The PDK used here is IHP SG13G2 with a modified .lib file: the timing, capacitance and power values were changed, while the .lef, .gds and wire RC files are unchanged. All results below are for the modified .lib, and differ from what the original PDK gives.

$ cat config.mk
export PLATFORM = ihp-sg13g2
export DESIGN_NAME = fire6_squeeze_weight_sched_flat
export DESIGN_NICKNAME = d
export VERILOG_FILES = /design/src/rtl/fire6_squeeze_weight_sched_pkg.sv /design/src/rtl/fire6_squeeze_weight_sched_if.sv /design/src/rtl/fire6_squeeze_weight_sched_nested_cnt.sv /design/src/rtl/fire6_squeeze_weight_sched.sv /design/src/flat_wrapper.sv
export SDC_FILE = /design/constraint.sdc
export NUM_CORES = 1
export LEC_CHECK = 0
export BUFFER_PORTS_ARGS = -buffer_cell sg13g2_buf_1
export CELL_PAD_IN_SITES_DETAIL_PLACEMENT = 0
export CELL_PAD_IN_SITES_GLOBAL_PLACEMENT = 1
export CORE_MARGIN = 20
export CORE_UTILIZATION = 40
export CTS_CLUSTER_DIAMETER = 80
export CTS_CLUSTER_SIZE = 8
export DETAILED_ROUTE_END_ITERATION = 10
export GPL_TIMING_DRIVEN = 1
export LIB_FILES = /design/modified/sg13g2_stdcell_typ_1p20V_25C.lib
export PLACE_DENSITY = 0.68
export SLEW_MARGIN = 10
export SYNTH_ARGS = -nofsm -noshare
export SYNTH_HDL_FRONTEND = slang
export SYNTH_SLANG_ARGS = --single-unit
export TNS_END_PERCENT = 20
$ cat constraint.sdc
create_clock -name clk -period 1.2 [get_ports clk]
set_clock_uncertainty 0.05 [all_clocks]
set_input_delay 0.18 -clock clk [delete_from_list [all_inputs] [get_ports clk]]
set_output_delay 0.18 -clock clk [all_outputs]
set_load 0.05 [all_outputs]
$ cat src/rtl/fire6_squeeze_weight_sched_pkg.sv
// Shared types and layer constants for the fire6 squeeze weight sequencer.
package fire6_pkg;

  localparam int unsigned F6_SQ_NUM_CH = 384;
  localparam int unsigned F6_SQ_PIX    = 169;
  localparam int unsigned F6_SQ_ADDR   = 11;
  localparam int unsigned F6_SQ_LANES  = 64;

  typedef enum logic [1:0] {
    IDLE = 2'd0,
    FILL = 2'd1,
    RUN  = 2'd2,
    DONE = 2'd3
  } state_t;

endpackage

$ cat src/rtl/fire6_squeeze_weight_sched_if.sv
// Weight bus between the sequencer, the shared-address ROM bank and the MAC array.
interface fire6_squeeze_weight_sched_if #(
  parameter int unsigned ADDR = fire6_pkg::F6_SQ_ADDR
) ();

  logic [ADDR-1:0] rom_address;
  logic            w_valid;
  logic            w_first;
  logic            w_last;
  logic [15:0]     pix_idx;
  logic            mac_ready;

  modport master (
    output rom_address,
    output w_valid,
    output w_first,
    output w_last,
    output pix_idx,
    input  mac_ready
  );

  modport slave (
    input  rom_address,
    input  w_valid,
    input  w_first,
    input  w_last,
    input  pix_idx,
    output mac_ready
  );

endinterface

$ cat src/rtl/fire6_squeeze_weight_sched_nested_cnt.sv
// Nested channel/pixel counter: inner wraps at INNER and carries into outer.
module wsched_nested_cnt #(
  parameter int unsigned INNER = 384,
  parameter int unsigned OUTER = 169,
  parameter int unsigned OW    = 16
) (
  input  logic          clk,
  input  logic          rst_n,
  input  logic          i_inc,
  input  logic          i_clr,
  output logic [OW-1:0] o_outer,
  output logic          o_first,
  output logic          o_last,
  output logic          o_final
);

  localparam int unsigned IW = $clog2(INNER + 1);
  localparam logic [IW-1:0] INNER_LAST = IW'(INNER - 1);
  localparam logic [OW-1:0] OUTER_LAST = OW'(OUTER - 1);

  logic [IW-1:0] r_inner;
  logic [OW-1:0] r_outer;
  logic          w_last;

  assign w_last = (r_inner == INNER_LAST);

  always_ff @(posedge clk or negedge rst_n) begin
    if (!rst_n) begin
      r_inner <= '0;
      r_outer <= '0;
    end else if (i_clr) begin
      r_inner <= '0;
      r_outer <= '0;
    end else if (i_inc) begin
      if (w_last) begin
        r_inner <= '0;
        r_outer <= r_outer + OW'(1);
      end else begin
        r_inner <= r_inner + IW'(1);
      end
    end
  end

  assign o_outer = r_outer;
  assign o_first = (r_inner == '0);
  assign o_last  = w_last;
  assign o_final = w_last & (r_outer == OUTER_LAST);

endmodule

$ cat src/rtl/fire6_squeeze_weight_sched.sv
// Fire6 squeeze weight sequencer: walks the channel range once per pixel and
// aligns valid/first/last/pix_idx with the 1-cycle registered ROM read.
module fire6_squeeze_weight_sched
  import fire6_pkg::*;
#(
  parameter int unsigned ADDR    = F6_SQ_ADDR,
  parameter int unsigned NUM_CH  = F6_SQ_NUM_CH,
  parameter int unsigned PIX_CNT = F6_SQ_PIX,
  parameter int unsigned BASE    = 0
) (
  input  logic                          clk,
  input  logic                          rst_n,
  input  logic                          start,
  input  logic                          abort,
  fire6_squeeze_weight_sched_if.master  wb,
  output logic                          busy,
  output logic                          done
);

  localparam logic [ADDR-1:0] BASE_A = ADDR'(BASE);

  state_t          r_state;
  logic            r_w_valid;
  logic            r_busy;
  logic            r_done;
  logic [ADDR-1:0] r_cur_addr;

  logic            w_accept;
  logic            w_cnt_clr;
  logic            w_first;
  logic            w_last;
  logic            w_final;
  logic [15:0]     w_pix;
  logic [ADDR-1:0] w_next_addr;
  logic [ADDR-1:0] w_rom_address;

  assign w_accept  = r_w_valid & wb.mac_ready;
  assign w_cnt_clr = abort | (r_state == IDLE) | (w_accept & w_final);

  wsched_nested_cnt #(
    .INNER (NUM_CH),
    .OUTER (PIX_CNT),
    .OW    (16)
  ) u_cnt (
    .clk     (clk),
    .rst_n   (rst_n),
    .i_inc   (w_accept),
    .i_clr   (w_cnt_clr),
    .o_outer (w_pix),
    .o_first (w_first),
    .o_last  (w_last),
    .o_final (w_final)
  );

  // Under stall the ROM re-reads the presented address so its output holds.
  always_comb begin
    w_next_addr   = w_last ? BASE_A : (r_cur_addr + ADDR'(1));
    w_rom_address = BASE_A;
    if (r_state == RUN) begin
      w_rom_address = w_accept ? w_next_addr : r_cur_addr;
    end
  end

  always_ff @(posedge clk or negedge rst_n) begin
    if (!rst_n) begin
      r_cur_addr <= BASE_A;
    end else begin
      r_cur_addr <= w_rom_address;
    end
  end

  always_ff @(posedge clk or negedge rst_n) begin
    if (!rst_n) begin
      r_state   <= IDLE;
      r_w_valid <= 1'b0;
      r_busy    <= 1'b0;
      r_done    <= 1'b0;
    end else if (abort) begin
      r_state   <= IDLE;
      r_w_valid <= 1'b0;
      r_busy    <= 1'b0;
      r_done    <= 1'b0;
    end else begin
      case (r_state)
        IDLE: begin
          if (start) begin
            r_state <= FILL;
            r_busy  <= 1'b1;
          end
        end
        FILL: begin
          r_state   <= RUN;
          r_w_valid <= 1'b1;
        end
        RUN: begin
          if (w_accept && w_final) begin
            r_state   <= DONE;
            r_w_valid <= 1'b0;
            r_done    <= 1'b1;
          end
        end
        DONE: begin
          r_state <= IDLE;
          r_busy  <= 1'b0;
          r_done  <= 1'b0;
        end
        default: begin
          r_state   <= IDLE;
          r_w_valid <= 1'b0;
          r_busy    <= 1'b0;
          r_done    <= 1'b0;
        end
      endcase
    end
  end

  assign wb.rom_address = w_rom_address;
  assign wb.w_valid     = r_w_valid;
  assign wb.w_first     = r_w_valid & w_first;
  assign wb.w_last      = r_w_valid & w_last;
  assign wb.pix_idx     = r_w_valid ? w_pix : '0;
  assign busy           = r_busy;
  assign done           = r_done;

endmodule

$ cat src/flat_wrapper.sv
// flat-port wrapper written by rule: the top's interface ports become plain ports
module fire6_squeeze_weight_sched_flat import fire6_pkg::*;
#(
  parameter int unsigned ADDR    = F6_SQ_ADDR,
  parameter int unsigned NUM_CH  = F6_SQ_NUM_CH,
  parameter int unsigned PIX_CNT = F6_SQ_PIX,
  parameter int unsigned BASE    = 0
)
  (clk, rst_n, start, abort, busy, done, wb_rom_address, wb_w_valid, wb_w_first, wb_w_last, wb_pix_idx, wb_mac_ready);
  fire6_squeeze_weight_sched_if #(.ADDR(ADDR)) wb_i ();
  input  logic clk;
  input  logic rst_n;
  input  logic start;
  input  logic abort;
  output logic busy;
  output logic done;
  output wire logic [$bits(wb_i.rom_address)-1:0] wb_rom_address;
  output wire logic [$bits(wb_i.w_valid)-1:0] wb_w_valid;
  output wire logic [$bits(wb_i.w_first)-1:0] wb_w_first;
  output wire logic [$bits(wb_i.w_last)-1:0] wb_w_last;
  output wire logic [$bits(wb_i.pix_idx)-1:0] wb_pix_idx;
  input wire logic [$bits(wb_i.mac_ready)-1:0] wb_mac_ready;
  assign wb_rom_address = wb_i.rom_address;
  assign wb_w_valid = wb_i.w_valid;
  assign wb_w_first = wb_i.w_first;
  assign wb_w_last = wb_i.w_last;
  assign wb_pix_idx = wb_i.pix_idx;
  assign wb_i.mac_ready = wb_mac_ready;
  fire6_squeeze_weight_sched #(.ADDR(ADDR), .NUM_CH(NUM_CH), .PIX_CNT(PIX_CNT), .BASE(BASE)) u_core (.clk(clk), .rst_n(rst_n), .start(start), .abort(abort), .wb(wb_i), .busy(busy), .done(done));
endmodule
$ cat ihp-sg13g2_excerpts/config.mk
# Some lines of ihp-sg13g2/config.mk
# A value set with ?= is a default, which the design's own settings replace.
export DONT_USE_CELLS += \
sg13g2_lgcp_1 \
sg13g2_sighold \
sg13g2_slgcp_1 \
sg13g2_dfrbp_2
export IO_PLACER_V ?= Metal2
export IO_PLACER_H ?= Metal3
export CORE_MARGIN ?= 17.5
export PLACE_DENSITY ?= 0.65
export MIN_ROUTING_LAYER    ?= Metal2
export MAX_ROUTING_LAYER    ?= Metal5
$ cat ihp-sg13g2_excerpts/tech.lef
# Some lines of ihp-sg13g2/lef/sg13g2_tech.lef
LAYER Metal1
  TYPE ROUTING ;
  DIRECTION HORIZONTAL ;
  PITCH 0.42 ;
  WIDTH 0.16 ;
END Metal1
LAYER Metal2
  TYPE ROUTING ;
  DIRECTION VERTICAL ;
  PITCH 0.48 ;
  WIDTH 0.20 ;
END Metal2
LAYER Metal3
  TYPE ROUTING ;
  DIRECTION HORIZONTAL ;
  PITCH 0.42 ;
  WIDTH 0.20 ;
END Metal3
LAYER Metal4
  TYPE ROUTING ;
  DIRECTION VERTICAL ;
  PITCH 0.48 ;
  WIDTH 0.20 ;
END Metal4
LAYER Metal5
  TYPE ROUTING ;
  DIRECTION HORIZONTAL ;
  PITCH 0.42 ;
  WIDTH 0.20 ;
END Metal5
# Some lines of ihp-sg13g2/lef/sg13g2_stdcell.lef
SITE CoreSite
  CLASS CORE ;
  SIZE 0.48 BY 3.78 ;
END CoreSite
$ cat ihp-sg13g2_excerpts/setRC.tcl
# Some lines of ihp-sg13g2/setRC.tcl
# Resistance in kohm and capacitance in pF, per um of wire. Final timing uses extracted values instead.
set_layer_rc -layer Metal2 -resistance 2.53519E-03 -capacitance 1.69121E-04
set_layer_rc -layer Metal3 -resistance 1.54329E-03 -capacitance 1.82832E-04
set_layer_rc -layer Metal4 -resistance 6.31424E-04 -capacitance 1.66454E-04
set_layer_rc -layer Metal5 -resistance 6.84051E-04 -capacitance 8.57431E-05
set_wire_rc -signal -resistance 2.07259E-03 -capacitance 1.73072E-04
set_wire_rc -clock -resistance 2.48603E-03 -capacitance 1.44812E-04
$ cat ihp-sg13g2_excerpts/modified/cells.lib
/* Modified .lib (not the original IHP SG13G2 values) */
/* Excerpt of the modified library that the flow read. Cells: for some kinds of gate, the type with
   the most instances after synthesis of run 1. Some cells of the worst setup path after layout of
   run 1 are included. Delay tables are given for some arcs of that path, cut to the rows and
   columns near its slews and loads. Where several tables fit an arc's edges, the slowest sets its
   delay; tables that set no delay on this path are left out. The other tables are samples, cut to
   their first index points. Everything else is left out. */
/* /design/modified/sg13g2_stdcell_typ_1p20V_25C.lib (modified) */
library (sg13g2_stdcell_typ_1p20V_25C) {
  delay_model : table_lookup;
  capacitive_load_unit (1,pf);
  leakage_power_unit : "1pW";
  time_unit : "1ns";
  voltage_unit : "1V";
  input_threshold_pct_fall : 50;
  input_threshold_pct_rise : 50;
  nom_voltage : 1.2;
  output_threshold_pct_fall : 50;
  output_threshold_pct_rise : 50;
  slew_lower_threshold_pct_fall : 20;
  slew_lower_threshold_pct_rise : 20;
  slew_upper_threshold_pct_fall : 80;
  slew_upper_threshold_pct_rise : 80;
  power_lut_template (POWER_7x7ds1) {
    variable_1 : input_transition_time;
    variable_2 : total_output_net_capacitance;
  }
  lu_table_template (TIMING_DELAY_7x7ds1) {
    variable_1 : input_net_transition;
    variable_2 : total_output_net_capacitance;
  }
  power_lut_template (passive_POWER_7x1ds1) {
    variable_1 : input_transition_time;
  }
  cell (sg13g2_a21oi_1) {
    area : 9.072;
    cell_leakage_power : 70.9757;
    pin (Y) {
      direction : "output";
      function : "!((A1*A2)+B1)";
      timing () {
        related_pin : "A1";
        timing_sense : negative_unate;
        timing_type : combinational;
        cell_rise (TIMING_DELAY_7x7ds1) {
          index_1 ("0.0186, 0.0966");
          index_2 ("0.001, 0.0234");
          values ( \
            "0.0304916, 0.116157", \
            "0.0472211, 0.137255" \
          );
        }
      }
    }
    pin (A1) {
      direction : "input";
      capacitance : 0.00340573;
    }
    pin (A2) {
      direction : "input";
      capacitance : 0.00344592;
    }
    pin (B1) {
      direction : "input";
      capacitance : 0.00325247;
    }
  }
  cell (sg13g2_and2_1) {
    area : 9.072;
    cell_leakage_power : 152.747;
    pin (X) {
      direction : "output";
      function : "(A*B)";
    }
    pin (A) {
      direction : "input";
      capacitance : 0.00287309;
    }
    pin (B) {
      direction : "input";
      capacitance : 0.00286582;
    }
  }
  cell (sg13g2_and2_2) {
    area : 10.8864;
    pin (X) {
      direction : "output";
      function : "(A*B)";
      timing () {
        related_pin : "B";
        timing_sense : positive_unate;
        timing_type : combinational;
        cell_rise (TIMING_DELAY_7x7ds1) {
          index_1 ("0.0186, 0.0966, 0.174");
          index_2 ("0.001, 0.0468, 0.078");
          values ( \
            "0.0656501, 0.124806, 0.158267", \
            "0.0911894, 0.150881, 0.184384", \
            "0.109902, 0.170928, 0.204468" \
          );
        }
      }
    }
    pin (A) {
      direction : "input";
      capacitance : 0.00286866;
    }
    pin (B) {
      direction : "input";
      capacitance : 0.00288514;
    }
  }
  cell (sg13g2_and4_1) {
    area : 14.5152;
    pin (X) {
      direction : "output";
      function : "(A*B*C*D)";
      timing () {
        related_pin : "D";
        timing_sense : positive_unate;
        timing_type : combinational;
        cell_rise (TIMING_DELAY_7x7ds1) {
          index_1 ("0.0186, 0.0966");
          index_2 ("0.001, 0.0234, 0.039");
          values ( \
            "0.106148, 0.169111, 0.203712", \
            "0.12739, 0.190644, 0.225148" \
          );
        }
      }
    }
    pin (A) {
      direction : "input";
      capacitance : 0.00267784;
    }
    pin (B) {
      direction : "input";
      capacitance : 0.00282024;
    }
    pin (C) {
      direction : "input";
      capacitance : 0.00281504;
    }
    pin (D) {
      direction : "input";
      capacitance : 0.00282404;
    }
  }
  cell (sg13g2_buf_1) {
    area : 7.2576;
    cell_leakage_power : 105.904;
    pin (X) {
      direction : "output";
      function : "A";
    }
    pin (A) {
      direction : "input";
      capacitance : 0.00287451;
    }
  }
  cell (sg13g2_buf_8) {
    area : 23.5872;
    pin (X) {
      direction : "output";
      function : "A";
      timing () {
        related_pin : "A";
        timing_sense : positive_unate;
        timing_type : combinational;
        cell_rise (TIMING_DELAY_7x7ds1) {
          index_1 ("0.0186, 0.0966");
          index_2 ("0.001, 0.1872");
          values ( \
            "0.0469311, 0.108117", \
            "0.0786899, 0.140864" \
          );
        }
      }
    }
    pin (A) {
      direction : "input";
      capacitance : 0.0108785;
    }
  }
  cell (sg13g2_dfrbpq_1) {
    area : 48.9888;
    cell_leakage_power : 627.935;
    pin (Q) {
      direction : "output";
      function : "IQ";
    }
    pin (CLK) {
      direction : "input";
      capacitance : 0.00271429;
      internal_power () {
        rise_power (passive_POWER_7x1ds1) {
          index_1 ("0.0186, 0.0966");
          values ( \
            "0.00629668, 0.00607648" \
          );
        }
      }
    }
    pin (D) {
      direction : "input";
      capacitance : 0.00139123;
    }
    pin (RESET_B) {
      direction : "input";
      capacitance : 0.00498493;
    }
    ff (IQ,IQN) {
      clear : "RESET_B'";
      clocked_on : "CLK";
      next_state : "D";
    }
  }
  cell (sg13g2_dfrbpq_2) {
    area : 50.8032;
    pin (Q) {
      direction : "output";
      function : "IQ";
      timing () {
        related_pin : "CLK";
        timing_sense : non_unate;
        timing_type : rising_edge;
        cell_rise (TIMING_DELAY_7x7ds1) {
          index_1 ("0.0186, 0.0966");
          index_2 ("0.001, 0.0468");
          values ( \
            "0.137333, 0.196181", \
            "0.168123, 0.226964" \
          );
        }
      }
    }
    pin (CLK) {
      direction : "input";
      capacitance : 0.00272348;
    }
    pin (D) {
      direction : "input";
      capacitance : 0.00139481;
    }
    pin (RESET_B) {
      direction : "input";
      capacitance : 0.00502811;
    }
    ff (IQ,IQN) {
      clear : "RESET_B'";
      clocked_on : "CLK";
      next_state : "D";
    }
  }
  cell (sg13g2_inv_1) {
    area : 5.4432;
    cell_leakage_power : 69.3035;
    pin (Y) {
      direction : "output";
      function : "!(A)";
      timing () {
        related_pin : "A";
        timing_sense : negative_unate;
        timing_type : combinational;
        cell_rise (TIMING_DELAY_7x7ds1) {
          index_1 ("0.0186, 0.0966");
          index_2 ("0.001, 0.0234");
          values ( \
            "0.013984, 0.0577299", \
            "0.0270867, 0.0866177" \
          );
        }
      }
    }
    pin (A) {
      direction : "input";
      capacitance : 0.00240866;
    }
  }
  cell (sg13g2_nand3_1) {
    area : 9.072;
    pin (Y) {
      direction : "output";
      function : "!(A*B*C)";
      timing () {
        related_pin : "C";
        timing_sense : negative_unate;
        timing_type : combinational;
        cell_fall (TIMING_DELAY_7x7ds1) {
          index_1 ("0.0186, 0.0966");
          index_2 ("0.001, 0.0234");
          values ( \
            "0.0445779, 0.15016", \
            "0.0646565, 0.174535" \
          );
        }
      }
    }
    pin (A) {
      direction : "input";
      capacitance : 0.0024478;
    }
    pin (B) {
      direction : "input";
      capacitance : 0.00255807;
    }
    pin (C) {
      direction : "input";
      capacitance : 0.00253229;
    }
  }
  cell (sg13g2_nand4_1) {
    area : 10.8864;
    cell_leakage_power : 116.296;
    pin (Y) {
      direction : "output";
      function : "!(A*B*C*D)";
    }
    pin (A) {
      direction : "input";
      capacitance : 0.00244038;
    }
    pin (B) {
      direction : "input";
      capacitance : 0.00255879;
    }
    pin (C) {
      direction : "input";
      capacitance : 0.00257471;
    }
    pin (D) {
      direction : "input";
      capacitance : 0.00254944;
    }
  }
  cell (sg13g2_nor2_1) {
    area : 7.2576;
    pin (Y) {
      direction : "output";
      function : "!(A+B)";
      timing () {
        related_pin : "B";
        timing_sense : negative_unate;
        timing_type : combinational;
        cell_rise (TIMING_DELAY_7x7ds1) {
          index_1 ("0.0186, 0.0966");
          index_2 ("0.001, 0.0234");
          values ( \
            "0.0177219, 0.083942", \
            "0.0291592, 0.101594" \
          );
        }
      }
    }
    pin (A) {
      direction : "input";
      capacitance : 0.00325353;
    }
    pin (B) {
      direction : "input";
      capacitance : 0.00312339;
    }
  }
  cell (sg13g2_nor2_2) {
    area : 10.8864;
    cell_leakage_power : 169.178;
    pin (Y) {
      direction : "output";
      function : "!(A+B)";
      internal_power () {
        related_pin : "B";
        rise_power (POWER_7x7ds1) {
          index_1 ("0.0186, 0.0966");
          index_2 ("0.001, 0.0234, 0.039");
          values ( \
            "0.00280084, 0.00333356, 0.0033989", \
            "0.00276901, 0.00295872, 0.00303299" \
          );
        }
      }
    }
    pin (A) {
      direction : "input";
      capacitance : 0.00620955;
    }
    pin (B) {
      direction : "input";
      capacitance : 0.00599662;
    }
  }
  cell (sg13g2_o21ai_1) {
    area : 9.072;
    cell_leakage_power : 79.7832;
    pin (Y) {
      direction : "output";
      function : "!((A1+A2)*B1)";
      timing () {
        related_pin : "A1";
        timing_sense : negative_unate;
        timing_type : combinational;
        cell_rise (TIMING_DELAY_7x7ds1) {
          index_1 ("0.0186, 0.0966");
          index_2 ("0.001, 0.0234, 0.039");
          values ( \
            "0.0347576, 0.116286, 0.172112", \
            "0.0495811, 0.133137, 0.189109" \
          );
        }
      }
    }
    pin (A1) {
      direction : "input";
      capacitance : 0.003911;
    }
    pin (A2) {
      direction : "input";
      capacitance : 0.0038751;
    }
    pin (B1) {
      direction : "input";
      capacitance : 0.00372317;
    }
  }
  cell (sg13g2_or4_1) {
    area : 14.5152;
    cell_leakage_power : 166.306;
    pin (X) {
      direction : "output";
      function : "(A+B+C+D)";
      timing () {
        related_pin : "A";
        timing_sense : positive_unate;
        timing_type : combinational;
        cell_rise (TIMING_DELAY_7x7ds1) {
          index_1 ("0.0186, 0.0966");
          index_2 ("0.001, 0.0234, 0.039");
          values ( \
            "0.0385035, 0.0781989, 0.103384", \
            "0.0630591, 0.102667, 0.127861" \
          );
        }
      }
    }
    pin (A) {
      direction : "input";
      capacitance : 0.00225143;
    }
    pin (B) {
      direction : "input";
      capacitance : 0.00217252;
    }
    pin (C) {
      direction : "input";
      capacitance : 0.00214402;
    }
    pin (D) {
      direction : "input";
      capacitance : 0.00207259;
    }
  }
  cell (sg13g2_xor2_1) {
    area : 14.5152;
    cell_leakage_power : 214.388;
    pin (X) {
      direction : "output";
      function : "(A^B)";
      timing () {
        related_pin : "B";
        timing_sense : positive_unate;
        timing_type : combinational;
        when : "!A";
        cell_fall (TIMING_DELAY_7x7ds1) {
          index_1 ("0.0186, 0.0966");
          index_2 ("0.001, 0.0234");
          values ( \
            "0.0704391, 0.123432", \
            "0.0975949, 0.151845" \
          );
        }
      }
      internal_power () {
        related_pin : "B";
        rise_power (POWER_7x7ds1) {
          index_1 ("0.0186, 0.0966");
          index_2 ("0.001, 0.0234");
          values ( \
            "0.00534352, 0.00502866", \
            "0.00481949, 0.00477774" \
          );
        }
      }
    }
    pin (A) {
      direction : "input";
      capacitance : 0.00551546;
    }
    pin (B) {
      direction : "input";
      capacitance : 0.00493019;
    }
  }
}
# results with the modified .lib
; ---- After elaboration in Yosys (flattened, before gate mapping)
; Index checks and enable logic that the tools add are counted.
[totals]
ff_bits = 41
[classes]
n_addsub = 3
n_eq_ne = 7
muxes = 23
bitwise_logic = 7
reduce_logical = 13
[ops]
columns = op, n
row1 = $mux W16, 4
row2 = $mux W11, 3
row3 = $mux W9, 3
row4 = $add A16 B1 Y16 const B, 1
row5 = $eq A16 B8 Y1 const B, 1
row6 = $add A11 B1 Y11 const B, 1
row7 = $reduce_and A2 Y1, 5
row8 = $add A9 B1 Y9 const B, 1
row9 = $eq A9 B9 Y1 const B, 1
row10 = $logic_not A9 Y1, 1
row11 = $reduce_bool A3 Y1, 3
row12 = $pmux W2 S4, 1
row13 = $mux W1, 6
row14 = $mux W2, 3
row15 = $ne A3 B3 Y1 const B, 2
row16 = $pmux W1 S2, 3
row17 = $and A1 B1 Y1, 5
row18 = $eq A2 B2 Y1 const B, 2
row19 = $reduce_bool A2 Y1, 2
row20 = $eq A2 B1 Y1 const B, 1
row21 = $logic_not A2 Y1, 1
row22 = $or A1 B1 Y1, 2
row23 = $logic_and A1 B1 Y1, 1

; ---- Logic depth before layout (Yosys ltp)
; Gate-level depths: netlist of run 1.
[logic_depth]
depth_word = 6
ltp_mapped = 8

; ---- Cells and area by module
; A second synthesis of run 1 with hierarchy kept.
[hier_totals]
cells_unflattened = 254
hier_area_um2 = 4136.8
[modules_own_cells]
columns = module, n_inst, cells_per_inst, area_each_um2, seq_area_each_um2
row1 = wsched_nested_cnt, 1, 140, 2380.5, 1224.7
row2 = fire6_squeeze_weight_sched, 1, 114, 1756.3, 783.8

; ---- Worst setup path before layout of run 1
; Ideal clock, no wire load.
[synth_timing]
path_type = register -> register
start = register u_core.r_w_valid, in the netlist u_core.wb.w_valid
end = register u_core.u_cnt.r_outer[5], in the netlist u_core.u_cnt.o_outer[5]
setup_ps = 94
arrival_time_ps = 1068
setup_slack_ps = -12
stages_incl_launch_ff = 6
n_path_buf = 0
path_cell_list = dfrbpq_1 -> nand2b_1 -> nor4_1 -> nand4_1 -> xor2_1 -> nor2_2
[synth_between]
elab_chain_cells = 5
word_cells_on_any_way = 7
classes_between = mux: 1 / bitwise: 3 / reduce/logical: 3
[synth_lines]
columns = element, line_no
row1 = "start, declared", fire6_squeeze_weight_sched.sv:23  ; logic r_w_valid;
row2 = "start signal, assigned", fire6_squeeze_weight_sched.sv:75  ; r_w_valid <= 1'b0;
row3 = "start signal, assigned", fire6_squeeze_weight_sched.sv:80  ; r_w_valid <= 1'b0;
row4 = "start signal, assigned", fire6_squeeze_weight_sched.sv:93  ; r_w_valid <= 1'b1;
row5 = $and A1 B1 Y1 *, fire6_squeeze_weight_sched.sv:37  ; assign w_accept = r_w_valid & wb.mac_ready;
row6 = $and A1 B1 Y1, fire6_squeeze_weight_sched.sv:38  ; assign w_cnt_clr = abort | (r_state == IDLE) | (w_accept & w_final);
row7 = $or A1 B1 Y1, fire6_squeeze_weight_sched.sv:38
row8 = $reduce_bool A2 Y1 (no source line), -
row9 = $reduce_and A2 Y1 (no source line), -
row10 = "end signal, assigned", fire6_squeeze_weight_sched_nested_cnt.sv:37  ; r_outer <= r_outer + OW'(1);
row11 = "end, declared", fire6_squeeze_weight_sched_nested_cnt.sv:22  ; logic [OW-1:0] r_outer;
; Every way passes the cells marked *; elsewhere a longest branch is shown, timed or not.
; A chain may end at the register's enable or synchronous reset.

; ---- Worst setup path in the final report of run 1
[layout_timing]
start = register u_core.r_cur_addr[0]
end = output wb_rom_address[8]
[layout_between]
elab_chain_cells = 4
[layout_lines]
columns = element, line_no
row1 = "start, declared", fire6_squeeze_weight_sched.sv:26  ; logic [ADDR-1:0] r_cur_addr;
row2 = "start signal, assigned", fire6_squeeze_weight_sched.sv:68  ; r_cur_addr <= w_rom_address;
row3 = $add A11 B1 Y11, fire6_squeeze_weight_sched.sv:57  ; w_next_addr = w_last ? BASE_A : (r_cur_addr + ADDR'(1));
row4 = $mux W11, fire6_squeeze_weight_sched.sv:57
row5 = $mux W11, fire6_squeeze_weight_sched.sv:60  ; w_rom_address = w_accept ? w_next_addr : r_cur_addr;
row6 = $mux W11, fire6_squeeze_weight_sched.sv:59  ; if (r_state == RUN) begin
row7 = "end, declared", flat_wrapper.sv:17  ; output wire logic [$bits(wb_i.rom_address)-1:0] wb_rom_address;
; No other way between the ends.

; ---- Cells and area after synthesis of run 1, for the excerpt's cell types
[synth_cells_by_type]
columns = cell_type, n, area_um2
row1 = dfrbpq_1, 41, 2008.5
row2 = xor2_1, 21, 304.8
row3 = nor2_2, 20, 217.7
row4 = and2_1, 20, 181.4
row5 = nor2_1, 17, 123.4
row6 = nand4_1, 15, 163.3
row7 = a21oi_1, 11, 99.8
row8 = nand3_1, 10, 90.7
row9 = and4_1, 7, 101.6
row10 = o21ai_1, 7, 63.5
row11 = inv_1, 6, 32.7
row12 = or4_1, 5, 72.6
row13 = buf_1, 4, 29.0
row14 = buf_8, 1, 23.6
row15 = other types (16), 50, 631.4
row16 = all cells, 235, 4144.1

; ---- Cell delays on the worst setup path of the routed design of run 1
; With extracted wires. A load is pins plus wire; the timer also models wire resistance, so a delay can differ from the table's value at that load.
[layout_path_start]
path_type = register -> output
launch_clock_arrival_ns = 0.1956
[layout_arcs]
columns = cell_type, arc, edges, input_wire_delay_ns, input_slew_ns, load_cap_pF, cell_delay_ns
row1 = dfrbpq_2, CLK -> Q, rise -> rise, 0.0000, 0.0370, 0.0160, 0.1638
row2 = and4_1, D -> X, rise -> rise, 0.0002, 0.0372, 0.0080, 0.1310
row3 = and2_2, B -> X, rise -> rise, 0.0001, 0.0427, 0.0195, 0.0974
row4 = nand3_1, C -> Y, rise -> fall, 0.0002, 0.0424, 0.0055, 0.0723
row5 = xor2_1, B -> X, fall -> fall, 0.0000, 0.0601, 0.0035, 0.0908
row6 = nor2_1, B -> Y, fall -> rise, 0.0000, 0.0416, 0.0166, 0.0685
row7 = buf_8, A -> X, rise -> rise, 0.0002, 0.0771, 0.0544, 0.0880
[layout_path_end]
arrival_time_ns = 0.9091
required_ns = 0.9700
setup_slack_ns = 0.0609

# results with the modified .lib
==> results.yml, run 1 <==
global_routing:
  grt_max_degree: 9
  grt_pass1_vias: 1889
  antenna_found_initial: 0
  overflow: 0
  grt_use_total: 0.0536
  grt_pass1_wl_um: 12000
die:
  num_io_pins: 37
  die_w_um: 142
  rows: 26
  initial_core_util: 0.416
  core_um2: 9950
  die-area_um2: 20100
  nWellTaps: 0
  die_h_um: 142
setup_path:
  worstPathMaxFanout: 5
  worst-setup-path-type: "flop to output pin"
  worstRegToRegCells: 6
  r2r-end: "u_core.u_cnt.o_outer[15]$_DFFE_PN0P_"
  required_ns: 0.97
  startpoint_type: "flop"
  worstPathArrival_ns: 0.91
  end_kind: "output pin"
  reg2reg_from: "u_core.u_cnt.r_inner[8]$_DFFE_PN0P_"
  regToRegSetupSlack_ns: 0.21
route:
  via_per_inst: 6.05
  drt_iter0_markers: 124
  ant_nets: 0
  wl_per_cell_um: 24.3
  drtPass1Iterations: 4
  drt_wl_total_um: 7420
  drc: 0
  vias: 1845
pwr:
  seqPwrFrac: 0.591
  powerDensity_nw_per_um2: 366
  clkPwrFrac: 0.328
  internal-power_mw: 1.36
  switching_share: 0.250
  comb_power_share: 0.081
  vdd_drop_max_v: 0.00361
  total_power_mw: 1.81
  p_switching_mw: 0.454
  power_leakage_nw: 240
clocking:
  insertion_delay_ns: 0.20
  clockRootBuffer: "buf_4"
  cts.sink_count: 41
  clk_pin_slew_ns: 0.04
  cts_tree: "done"
  cts_hold_buf: 0
  htreeDepth: 3
  cts_buffers: 9
  cts.path.max_buffers: 2
min_path:
  hold_path_end: "u_core.r_state[0]$_DFFE_PN0P_"
  min_delay_path_depth: 3
  hold_start: "start"
  hp-class: "input port to flop"
sta:
  setup_violations: 0
  hold_ws_ns: 0.0697
  relSlewSlack: 0.908
  finalMaxSlewViolations: 0
  worst_slew_pin_slew_ns: 0.230
  fmax_ghz: 0.878
  fanout_violations: 0
  rsz0062_at_grt: "true"
  hold_viol: 0
  fin_crit_ns: 1.14
  finalCritPeriodShare: 0.949
synth:
  syn-cell-area_um2: 4140
  yosys-top-cells-count: "41 x dfrbpq_1, 21 x xor2_1, 20 x and2_1, 20 x nor2_2, 17 x nor2_1"
  yosysTopAreaCell: "dfrbpq_1"
  ys.flop_type: "dfrbpq_1"
  synthDistinctLibCells: 30
  syn_area_per_cell_um2: 17.6
  yosysSeqAreaShare: 0.485
  synth_area_leaders: "dfrbpq_1 48%, xor2_1 7.4%, nor2_2 5.3%, and2_1 4.4%, nand4_1 3.9%"
  yosysMostFrequentCell: "dfrbpq_1"
  netlist_instances: 235
  ys_warn_count: 1
  yosysTopAreaCellShare: 0.485
  synth_nets: 240
  synth_seq_cells: 41
finish:
  layout.nets: 305
  layoutNonFillerInstCount: 305
  diodes: 0
  fin_util: 0.498
  area_growth_pct: 19.6
  nFillCells: 591
  drive_gt1_frac: 0.249
place:
  dpl.hpwl_um: 5640
  gp_congestion: 0.476
  port_buffers: 36
  dp.cells: 285
run:
  cap_violations: 0
status:
  status: "completed"
-- layout make-up --
type | instances | area, µm² | area share
Clock buffer | 16 | 181 | 0.0366
Inverter | 6 | 32.7 | 0.00659
Multi-Input combinational cell | 180 | 1980 | 0.399
Sequential cell | 41 | 2020 | 0.409
Timing Repair Buffer | 62 | 737 | 0.149
-- layout by cell type (no fill, tap or decap), drive strengths merged --
cell type / instances
and2: 20
nor3: 4
dfrbpq: 41
nand3: 10
nand2b: 3
a221oi: 1
inv: 6
nor2: 37
xor2: 21
a21o: 1
o21ai: 7
nand3b: 1
or3: 3
nand4: 15
and4: 7
buf: 78
xnor2: 11
a22oi: 1
nand2: 15
a21oi: 11
or4: 5
nor2b: 1
and3: 2
nor4: 4
-- metrics by stage --
step	cell area (µm²)	setup slack, ns	TNS, ns
final	4960	0.0609	0
after global placement	4620	0.0875	0
after CTS	4820	0.00169	0
after detailed placement	4620	0.0776	0
after floorplan	4150	0.0624	0
after global routing	4960	-0.0186	-0.0889
-- state kept, by name (all words and copies together), names as in the netlist --
name / flops
u_core.busy: 1
u_core.done: 1
u_core.r_state: 2
u_core.r_cur_addr: 11
u_core.u_cnt.r_inner: 9
u_core.u_cnt.o_outer: 16
u_core.wb.w_valid: 1
-- how the worst max path moves through the flow --
| stage | start | to | slack (ns) | cells past startpoint |
|---|---|---|---|---|
| 2_1_floorplan | u_core.wb.w_valid$_DFFE_PN0P_ | wb_rom_address[9] | 0.06 | 5 |
| 3_3_place_gp | wb_mac_ready | wb_rom_address[10] | 0.09 | 7 |
| 3_5_place_dp | wb_mac_ready | wb_rom_address[10] | 0.08 | 7 |
| 4_1_cts | u_core.r_cur_addr[0]$_DFF_PN0_ | wb_rom_address[9] | 0.002 | 6 |
| 5_1_grt | u_core.wb.w_valid$_DFFE_PN0P_ | wb_rom_address[8] | -0.02 | 6 |
| 6_report | u_core.r_cur_addr[0]$_DFF_PN0_ | wb_rom_address[8] | 0.06 | 6 |
-- metal layers --
| metal | share of wire | vias up | wire [µm] | GRT usage |
|---|---|---|---|---|
| Metal3 | 0.48 | 21 | 3570 | 0.0887 |
| Metal2 | 0.50 | 843 | 3740 | 0.131 |
| Metal1 | - | 981 | - | - |
| Metal4 | 0.014 | 0 | 105 | 0 |
| Metal5 | 0 | - | 0 | 0 |
-- logic make-up after synthesis --
| group | share of synthesized area |
|---|---|
| AO/OA/AOI/OAI | 0.0486 |
| XOR/XNOR | 0.112 |
| buffers and inverters | 0.0460 |
| flip-flops | 0.485 |
| AND/OR/NAND/NOR | 0.309 |
-- worst max-delay path, stage by stage, from the launching register on --
cell	delay, ns
dfrbpq_2	0.16
and4_1	0.13
and2_2	0.10
nand3_1	0.07
xor2_1	0.09
nor2_1	0.07
buf_8	0.09
-- power groups by stage --
stage | clock network, mW | registers [mW] | logic (mW)
final | 0.596 | 1.07 | 0.147
after global routing | 0.669 | 1.07 | 0.163
after CTS | 0.617 | 1.07 | 0.147
after detailed placement | 0 | 1.08 | 0.146
after global placement | 0 | 1.08 | 0.145
after floorplan | 0 | 1.09 | 0.0809
-- what timing repair did --
item | in CTS | in global routing
resized for setup | 11 | 28
setup endpoints to repair | 7 | 19
pin swaps | 1 | 8
setup buffers | 0 | 4
(Power assumes the default switching activity.)
==> run 2, diff against run 1 <==
--- a/config.mk
+++ b/config.mk
@@ -6,16 +6,17 @@
 export NUM_CORES = 1
 export LEC_CHECK = 0
 export BUFFER_PORTS_ARGS = -buffer_cell sg13g2_buf_1
-export CELL_PAD_IN_SITES_DETAIL_PLACEMENT = 0
-export CELL_PAD_IN_SITES_GLOBAL_PLACEMENT = 1
+export CELL_PAD_IN_SITES_DETAIL_PLACEMENT = 1
+export CELL_PAD_IN_SITES_GLOBAL_PLACEMENT = 2
 export CORE_MARGIN = 20
-export CORE_UTILIZATION = 40
+export CORE_UTILIZATION = 39
 export CTS_CLUSTER_DIAMETER = 80
 export CTS_CLUSTER_SIZE = 8
 export DETAILED_ROUTE_END_ITERATION = 10
 export GPL_TIMING_DRIVEN = 1
 export LIB_FILES = /design/modified/sg13g2_stdcell_typ_1p20V_25C.lib
-export PLACE_DENSITY = 0.68
+export MAX_ROUTING_LAYER = Metal4
+export PLACE_DENSITY = 0.78
 export SLEW_MARGIN = 10
 export SYNTH_ARGS = -nofsm -noshare
 export SYNTH_HDL_FRONTEND = slang
# results with the modified .lib
==> run 2 against run 1 <==
Sequential cell count is the same. Non-clock buffer count decreased by 3. Sequential power hardly changed. Largest power group unchanged. Die area increased by 1.8%. Core utilization down 1.6 points. Critical endpoint is now wb_rom_address[10]. Final cell count down 0.98%.
==> results.yml, run 2 (same netlist as run 1, synthesis figures left out) <==
status:
  status: "completed"
min_path:
  hp-class: "input port to flop"
  hold_start: "start"
  min_delay_path_depth: 3
  hold_path_end: "u_core.r_state[0]$_DFFE_PN0P_"
setup_path:
  startpoint_type: "flop"
  regToRegSetupSlack_ns: 0.14
  r2r-end: "u_core.u_cnt.r_inner[8]$_DFFE_PN0P_"
  end_kind: "output pin"
  crit_slowest_cell: "dfrbpq_2"
  worstPathArrival_ns: 0.94
  cp.buffers_inverters: 1
  worstPathMaxFanout: 5
  worstRegToRegCells: 7
  critical-path-max-stage-delay_ns: 0.17
  crit_family: "simple AND/OR/NAND/NOR gates"
  worst-setup-path-type: "flop to output pin"
  cp_cell_sequence: "and4_2 -> and2_2 -> nand4_1 -> xor2_1 -> nor2_2 -> buf_8"
  reg2reg_from: "u_core.u_cnt.r_inner[8]$_DFFE_PN0P_"
  required_ns: 0.97
sta:
  worst_slew_pin_slew_ns: 0.212
  rsz0062_at_grt: "true"
  finalCritPeriodShare: 0.976
  fin_crit_ns: 1.17
  hold_viol: 0
  fmax_ghz: 0.854
  setup_violations: 0
  fanout_violations: 0
  setup_tns_ns: 0
  hold_ws_ns: 0.0680
  relSlewSlack: 0.915
  finalMaxSlewViolations: 0
pwr:
  p_switching_mw: 0.451
  powerDensity_nw_per_um2: 370
  seqPwrFrac: 0.594
  vdd_drop_max_v: 0.00208
  internal-power_mw: 1.35
  total_power_mw: 1.80
  clkPwrFrac: 0.331
  switching_share: 0.250
  comb_power_share: 0.075
  power_leakage_nw: 234
finish:
  layout_commonest_cell: "buf_1"
  layout.cells.most_common_list: "48 x buf_1, 37 x dfrbpq_1, 23 x nor2_2, 21 x xor2_1, 19 x and2_1"
  drive_gt1_frac: 0.202
  largest_reg_flops: 16
  area_growth_pct: 17.4
  nFillCells: 675
  layoutNonFillerInstCount: 302
  diodes: 0
  fin_util: 0.482
  layout.nets: 302
place:
  port_buffers: 36
  gp_congestion: 0.581
  dp.cells: 282
  dpl.hpwl_um: 5990
die:
  num_io_pins: 37
  die_h_um: 143
  initial_core_util: 0.410
  die_w_um: 143
  core_um2: 10100
  die-area_um2: 20500
  nWellTaps: 0
  rows: 26
route:
  drt_iter0_markers: 70
  ant_nets: 0
  drtPass1Iterations: 5
  drt_wl_total_um: 7780
  drc: 0
  wl_per_cell_um: 25.7
  vias: 1814
  via_per_inst: 6.01
global_routing:
  grt_pass1_wl_um: 12100
  grt_pass1_vias: 1910
  overflow: 0
  grt_use_total: 0.0754
  grt_max_degree: 9
  antenna_found_initial: 0
clocking:
  clk_pin_slew_ns: 0.04
  clockRootBuffer: "buf_4"
  cts.sink_count: 41
  htreeDepth: 3
  cts_buffers: 9
  cts_tree: "done"
  insertion_delay_ns: 0.20
  cts_hold_buf: 0
  cts.path.max_buffers: 2
run:
  cap_violations: 0
-- run 2: cell count changes in the layout (fill, tap and decap cells not counted), sizes merged --
cell  previous run  this run
buf             78        75
-- run 2: routing by layer --
layer	global-route usage	part of all wire	routed length [µm]
Metal5	-	0	0
Metal4	0	0.0093	72
Metal3	0.0884	0.45	3490
Metal2	0.134	0.54	4220
-- run 2: cell type report --
class	instances	area (µm²)	area share
Clock buffer	16	181	0.0373
Inverter	6	32.7	0.00671
Multi-Input combinational cell	180	1970	0.406
Timing Repair Buffer	59	660	0.136
Sequential cell	41	2020	0.414
-- run 2: power by group through the flow --
stage               clock [mW]  sequential (mW)  combinational, mW
finish                   0.596             1.07              0.135
global route             0.675             1.07              0.152
CTS                      0.624             1.07              0.137
detailed placement           0             1.08              0.134
global placement             0             1.08              0.131
floorplan                    0             1.09             0.0809
-- run 2: worst max path at each step --
stage / start / endpoint / depth (start not counted)
after floorplan: u_core.wb.w_valid$_DFFE_PN0P_ / wb_rom_address[9] / 5
after global placement: wb_mac_ready / wb_rom_address[9] / 7
after detailed placement: wb_mac_ready / wb_rom_address[10] / 7
after CTS: u_core.r_cur_addr[0]$_DFF_PN0_ / wb_rom_address[9] / 6
after global routing: u_core.wb.w_valid$_DFFE_PN0P_ / wb_rom_address[10] / 6
final: u_core.wb.w_valid$_DFFE_PN0P_ / wb_rom_address[10] / 6
-- run 2: worst reg2reg max path, stage by stage (launching register included) --
cell	delay, ns
dfrbpq_2	0.18
nand4_1	0.12
or4_1	0.12
buf_1	0.10
nor4_2	0.10
nand2b_2	0.14
buf_4	0.13
a21oi_1	0.03
-- run 2: what timing repair did --
action                     CTS  global route
resized for setup            8             5
setup endpoints to repair   10             8
pin swaps                    4             3
setup buffers                2             2
-- run 2: metrics by stage --
stage,cell area [µm²],worst slack [ns]
2_1_floorplan,4150,0.0624
3_3_place_gp,4610,0.0578
6_report,4860,0.0284
3_5_place_dp,4610,0.0439
4_1_cts,4830,-0.00449
5_1_grt,4860,-0.0532
